### src/rtl/pc_sequencer.sv
// Program counter with prioritised next-PC selection, stall, and an internal
// circular return-address stack. Error pulses are registered for the control unit.
module pc_sequencer #(
    parameter int unsigned     XLEN         = 32,
    parameter logic [XLEN-1:0] RESET_VECTOR = '0,
    parameter logic [XLEN-1:0] TRAP_VECTOR  = XLEN'(32'h0000_0100),
    parameter int unsigned     INC          = 4,
    parameter int unsigned     RAS_DEPTH    = 4
) (
    input  logic                       clk,
    input  logic                       reset_n,
    input  logic                       enable,
    input  logic                       branch_taken,
    input  logic [XLEN-1:0]            branch_target,
    input  logic                       jump,
    input  logic [XLEN-1:0]            jump_target,
    input  logic                       is_call,
    input  logic                       is_ret,
    input  logic                       trap,
    output logic [XLEN-1:0]            pc,
    output logic [$clog2(RAS_DEPTH):0] ras_count,
    output logic                       ras_full,
    output logic                       ras_empty,
    output logic                       misalign_err,
    output logic                       ras_underflow
);

    localparam int unsigned     PTR_W      = $clog2(RAS_DEPTH);
    localparam int unsigned     CNT_W      = PTR_W + 1;
    localparam logic [XLEN-1:0] ALIGN_MASK = XLEN'(INC - 1);

    logic [XLEN-1:0]  pc_q, pc_d;
    logic [CNT_W-1:0] rasCnt_q, rasCnt_d;
    logic [PTR_W-1:0] rasPtr_q, rasPtr_d;
    logic             misalign_q, misalign_d;
    logic             underflow_q, underflow_d;

    logic [XLEN-1:0]  rasMem [RAS_DEPTH];
    logic             rasWe;
    logic [PTR_W-1:0] rasWaddr;
    logic [PTR_W-1:0] topIdx;
    logic [XLEN-1:0]  topEntry;
    logic [XLEN-1:0]  pcInc;
    logic             rasFull;
    logic             rasEmpty;

    assign pcInc    = pc_q + XLEN'(INC);
    assign topIdx   = rasPtr_q - PTR_W'(1);
    assign topEntry = rasMem[topIdx];
    assign rasFull  = (rasCnt_q == CNT_W'(RAS_DEPTH));
    assign rasEmpty = (rasCnt_q == '0);

    // rasPtr_q is the next write slot; the top of stack sits just below it,
    // so a push onto a full stack naturally overwrites the oldest entry.
    always_comb begin
        pc_d        = pc_q;
        rasCnt_d    = rasCnt_q;
        rasPtr_d    = rasPtr_q;
        misalign_d  = 1'b0;
        underflow_d = 1'b0;
        rasWe       = 1'b0;
        rasWaddr    = rasPtr_q;

        if (trap) begin
            pc_d = TRAP_VECTOR;
        end else if (enable) begin
            if (is_ret) begin
                if (rasEmpty) begin
                    pc_d        = TRAP_VECTOR;
                    underflow_d = 1'b1;
                end else if ((topEntry & ALIGN_MASK) != '0) begin
                    pc_d       = TRAP_VECTOR;
                    misalign_d = 1'b1;
                end else begin
                    pc_d = topEntry;
                    if (jump && is_call) begin
                        rasWe    = 1'b1;
                        rasWaddr = topIdx;
                    end else begin
                        rasPtr_d = topIdx;
                        rasCnt_d = rasCnt_q - CNT_W'(1);
                    end
                end
            end else if (jump) begin
                if ((jump_target & ALIGN_MASK) != '0) begin
                    pc_d       = TRAP_VECTOR;
                    misalign_d = 1'b1;
                end else begin
                    pc_d = jump_target;
                    if (is_call) begin
                        rasWe    = 1'b1;
                        rasWaddr = rasPtr_q;
                        rasPtr_d = rasPtr_q + PTR_W'(1);
                        if (!rasFull) begin
                            rasCnt_d = rasCnt_q + CNT_W'(1);
                        end
                    end
                end
            end else if (branch_taken) begin
                if ((branch_target & ALIGN_MASK) != '0) begin
                    pc_d       = TRAP_VECTOR;
                    misalign_d = 1'b1;
                end else begin
                    pc_d = branch_target;
                end
            end else begin
                pc_d = pcInc;
            end
        end
    end

    always_ff @(posedge clk or negedge reset_n) begin
        if (!reset_n) begin
            pc_q        <= RESET_VECTOR;
            rasCnt_q    <= '0;
            rasPtr_q    <= '0;
            misalign_q  <= 1'b0;
            underflow_q <= 1'b0;
        end else begin
            pc_q        <= pc_d;
            rasCnt_q    <= rasCnt_d;
            rasPtr_q    <= rasPtr_d;
            misalign_q  <= misalign_d;
            underflow_q <= underflow_d;
        end
    end

    // Storage needs no reset: a zero count already makes every entry invalid.
    always_ff @(posedge clk) begin
        if (rasWe) begin
            rasMem[rasWaddr] <= pcInc;
        end
    end

    assign pc            = pc_q;
    assign ras_count     = rasCnt_q;
    assign ras_full      = rasFull;
    assign ras_empty     = rasEmpty;
    assign misalign_err  = misalign_q;
    assign ras_underflow = underflow_q;

endmodule

### config.mk
export PLATFORM = ihp-sg13g2
export DESIGN_NAME = pc_sequencer
export DESIGN_NICKNAME = d
export VERILOG_FILES = /design/src/rtl/pc_sequencer.sv
export SDC_FILE = /design/constraint.sdc
export NUM_CORES = 1
export LEC_CHECK = 0
export BUFFER_PORTS_ARGS = -buffer_cell sg13g2_buf_2
export CAP_MARGIN = 0
export CORE_ASPECT_RATIO = 0.7
export CORE_UTILIZATION = 58
export DETAILED_ROUTE_END_ITERATION = 7
export PLACE_DENSITY = 0.82
export SYNTH_ARGS = -nofsm -noshare
export SYNTH_HDL_FRONTEND = slang
export SYNTH_SLANG_ARGS = --single-unit
### constraint.sdc
create_clock -name clk -period 2.2 [get_ports clk]
set_clock_uncertainty 0.2 [all_clocks]
set_input_delay 0.22 -clock clk [delete_from_list [all_inputs] [get_ports clk]]
set_output_delay 0.22 -clock clk [all_outputs]
set_load 0.005 [all_outputs]
== After elaboration in Yosys (flattened, before gate mapping) ==
Memory sizes are Yosys's and may differ from the RTL's.
Index checks and enable logic that the tools add are counted.
Cells by class
  add/sub/neg operators: 5
  equal/unequal tests: 6
  multiplexer cells: 54
  bitwise gates (word level): 1
  reduce and logical (&&, ||, !) cells: 10
Operators with widths (count)
  two-way mux 32 bit: 9
  nonzero test 32 bit: 3
  adder 32 x 3 -> 32 bit, second input constant: 1
  two-way mux 2 bit: 13
  two-way mux 1 bit: 24
  two-way mux 3 bit: 8
  != test 2 bit, second input constant: 5
  AND reduction 9 bit: 1
  AND reduction 8 bit: 1
  nonzero test 2 bit: 3
  adder 3 x 1 -> 3 bit, second input constant: 1
  equality test 3 bit, second input constant: 1
  logical NOT 3 bit: 1
  subtractor 3 x 1 -> 3 bit, second input constant: 1
  adder 2 x 1 -> 2 bit, second input constant: 1
  subtractor 2 x 1 -> 2 bit, second input constant: 1
  logical AND 1 bit: 1
  NOT 1 bit: 1
Word-level totals
  register bits: 39
  RAM bits: 128
  input bits: 72
  word-level logic and storage cells: 82
  memories kept: 1
Memory list
  rasMem: depth 4, bits a word 32, read ports 1, clocked after Yosys merged registers in 0, wr ports 1, RTL line 38  | logic [XLEN-1:0] rasMem [RAS_DEPTH];

== Longest topological paths before layout ==
An unclocked memory read counts as a cell.
  word-level depth: 10
  depth in mapped cells: 9
  mapped depth without buffers: 6

== Least setup slack after synthesis ==
Ideal clock, no wire load.
  kind: register to register
  start: register pc_q[2] (netlist: pc[2])
  end: memory rasMem[1][26]
  library setup time: 0.128 ns
  arrival time: 1.280 ns
  setup slack: 0.592 ns
  stages on the path, launching flop included: 10
  buffers on the path: 4
  cell sequence: dfrbpq_1 > buf_8 > nand4_1 > buf_4 > or4_1 > buf_4 > buf_8 > nor4_2 > xnor2_1 > a21oi_1
On the way
  longest elaborated chain between the ends: 1
Ends and longest elaborated chain
  start: declaration: RTL line 32  | logic [XLEN-1:0] pc_q, pc_d;
  start signal: assignment: RTL line 120  | pc_q <= pc_d;
  adder 32 x 3 -> 32 bit: RTL line 47  | assign pcInc = pc_q + XLEN'(INC);
  end: declaration: RTL line 38
No other way between the ends.

== Final worst setup path ==
  start: register pc_q[24] (netlist: pc[24])
  end: register pc_q[28] (netlist: pc[28])
On the way
  longest elaborated chain between the ends: 6
Ends and longest elaborated chain
  adder 32 x 3 -> 32 bit: RTL line 47
  two-way mux 32 bit: RTL line 99  | end else if (branch_taken) begin
  two-way mux 32 bit: RTL line 84  | end else if (jump) begin
  two-way mux 32 bit: RTL line 67  | if (is_ret) begin
  two-way mux 32 bit: RTL line 66  | end else if (enable) begin
  two-way mux 32 bit: RTL line 64  | if (trap) begin
No other way between the ends. The select of a mux whose other input is x is not followed.
A chain may end at the register's enable or synchronous reset.

==> results.json <==
{
  "maxCapViolCount": 0,
  "max_freq_mhz": 471,
  "path_buf_inv": 1,
  "start_kind": "register",
  "multi_input_area_um2": 6850,
  "status": "complete, but fails checks",
  "setup_slack_ps": 75.3,
  "drv_fanout": 1,
  "ys_ff_latch": 157,
  "io_pins": 111,
  "die_x_um": 230,
  "crit_arrival_ps": 2170,
  "antenna_left": 0,
  "nWellTaps": 0,
  "cts_tree": "built",
  "grt_max_degree": 17,
  "final_area_um2": 19900,
  "powerDensity_nw_per_um2": 518,
  "cts.sinks": 157,
  "cts.clk_slew.worst_paths_ps": 30,
  "regArea_um2": 7690,
  "p_leak_uw": 0.518,
  "finalSetupTns_ps": 0,
  "die_area_um2": 39400,
  "ys.flop_type": "dfrbpq_1",
  "violations": "max-fanout violations",
  "htreeDepth": 5,
  "critPathTopFamily": "simple AND/OR/NAND/NOR gates",
  "clk_latency_ps": 370,
  "critPathKind": "register to register",
  "layout.nets": 1328,
  "routedWlPerCell_um": 30.6,
  "postPlaceCellArea_um2": 17300,
  "drt_iter0_markers": 647,
  "place_worst_setup_slack_ps": 244,
  "synth_area_leader_cell": "dfrbpq_1",
  "crit_path_max_incr_delay_ps": 440,
  "yosysTopAreaCellShare_pct": 49.9,
  "crit_required_ps": 2250,
  "gr-total-overflow": 0,
  "syn_to_final_growth_pct": 28.9,
  "post-route-util_pct": 77.2,
  "slew_viol_final": 0,
  "drtPass1Iterations": 7,
  "fillCellCount": 1025,
  "synth_area_per_cell_um2": 17.3,
  "synth_area_um2": 15400,
  "endpoint_kind": "register",
  "routed_wl_um": 38400,
  "crit_fanout": 6,
  "grt_pass1_vias": 7905,
  "port_buffers": 108,
  "clockBufferDepth": 3,
  "antenna_found_initial": 0,
  "core-area_um2": 25700,
  "viasPerCell": 6.46,
  "root_buffer": "buf_8",
  "ys_seq_area_share_pct": 49.9,
  "num_vias": 8116,
  "diodes": 0,
  "period_share_pct": 96.6,
  "dr_wl_metal3_um": 16600,
  "dr_wl_metal4_um": 3100,
  "grt.total_usage_pct": 12.8,
  "finalWeightedCongestion": 0.502,
  "synth_area_leaders": "dfrbpq_1 50%, mux4_1 7.4%, a21oi_1 6.4%, o21ai_1 5.8%, nand2_1 4.3%",
  "slew_headroom_pct": 82.3,
  "drt-metal2-wl_um": 18600,
  "cp_slowest_cell": "nor4_1",
  "grt_pass1_wl_um": 57800,
  "dp_hpwl_um": 27900,
  "placementRows": 35,
  "timing.hold.ws_ps": 24.1,
  "period_needed_ps": 2120,
  "setup_viol_count_final": 0,
  "worst_slew_pin_slew_ps": 444,
  "yosysWarnings": 1,
  "start_util_pct": 59.9,
  "hold_violations": 0,
  "hp-class": "input port to register",
  "synth_cell_types": 34,
  "drive_gt1_share_pct": 15.0,
  "crit_chain": "nand4_1, nor4_1, nand2_1, xor2_1, o21ai_1, dlygate4sd3_1",
  "cts_buffers": 49,
  "ir_worst_vdd_v": 0.00789,
  "synthesis.instances": 893,
  "drc_errors": 0,
  "die_y_um": 171
}
[stage by stage]
step	power [uW]	std cells
after floorplan	6430	1013
after global placement	6930	1135
after CTS	10200	1242
after global routing	10600	1257
final	10300	1257
after detailed placement	7010	1135
[Yosys cell counts (all sizes together), types with 6 or more instances]
cell type	instances
dfrbpq	157
a21oi	108
o21ai	99
nand2	91
buf	90
nor2	90
mux4	30
nand3	28
xnor2	26
inv	18
a221oi	17
nor4	17
and2	16
a21o	14
a22oi	14
nand2b	11
nand4	11
nor3	10
xor2	8
or3	7
nor2b	6
[timing repair]
action,4_1_cts,5_1_grt
setup buffers,0,15
hold buffers,55,0
hold endpoints to repair,33,0
setup endpoints to repair,0,10
gates resized for setup,0,7
[power breakdown]
group / switching [uW] / internal (uW)
logic: 925 / 1080
clock network: 986 / 2160
registers: 328 / 4810
[layer usage]
| layer | share of wire (%) | track usage, % |
|---|---|---|
| Metal2 | 48 | 31.5 |
| Metal3 | 43 | 20.4 |
| Metal4 | 8.1 | 0.808 |
| Metal5 | 0.32 | 0 |
[worst reg2reg max path, stage by stage (launching register included)]
cell and delay, ps:
dfrbpq_1 260, nand4_1 320, nor4_1 440, nand2_1 140
xor2_1 130, o21ai_1 120, dlygate4sd3_1 390
[cell families (layout without fill, tap and decap cells)]
kind of cell / after synthesis / after routing / synth area share, %
multiplexers: 33 / 33 / 7.77
flip-flops: 157 / 157 / 49.9
AND/OR/NAND/NOR: 307 / 307 / 17.5
AO/OA/AOI/OAI: 252 / 252 / 15.9
XOR/XNOR: 34 / 34 / 3.20
buffers and inverters: 108 / 352 / 5.59
other: 2 / 122 / 0.0942
[cell usage in the layout (no fill, tap or decap), drive strengths merged]
cell / count
nor4: 17
nor2b: 6
nor2: 90
tiehi: 120
mux4: 30
or2: 4
xnor2: 26
or3: 7
or4: 5
xor2: 8
and2: 16
a21oi: 108
nand2b: 11
and3: 1
inv: 21
nand2: 91
a21o: 14
nand4: 11
and4: 5
nand3b: 5
buf: 276
nand3: 28
a221oi: 17
nor3: 10
a22oi: 14
dlygate4sd3: 55
dfrbpq: 157
tielo: 2
o21ai: 99
mux2: 3
[state kept, by name (all words and copies together) (netlist names)]
name,count
rasMem,120
pc,30
ras_count,3
rasPtr_q,2
misalign_err,1
ras_underflow,1
[area by class of cell]
class	instances	area share (%)
clock inverters	3	0.0822
inverters	18	0.493
repair buffers	282	14.2
multi-input cells	626	34.5
tie cells	122	4.46
clock buffers	49	7.57
flip-flops and latches	157	38.7
[final timing paths]
path / start / end / slack [ps] / cells past startpoint
min in group asynchronous: reset_n / pc[18]$_DFFE_PN0P_ / 270 / 2
setup reg to reg: pc[24]$_DFFE_PN0P_ / pc[28]$_DFFE_PN0P_ / 80 / 6
hold / removal: branch_target[31] / pc[31]$_DFFE_PN0P_ / 20 / 5
max in group asynchronous: reset_n / misalign_err$_DFF_PN0_ / 950 / 4
setup / recovery: pc[24]$_DFFE_PN0P_ / pc[28]$_DFFE_PN0P_ / 80 / 6
hold reg to reg: rasMem[2][20]$_DFFE_PP_ / rasMem[2][20]$_DFFE_PP_ / 80 / 2
No activity file was read; power rests on OpenSTA's default activity.
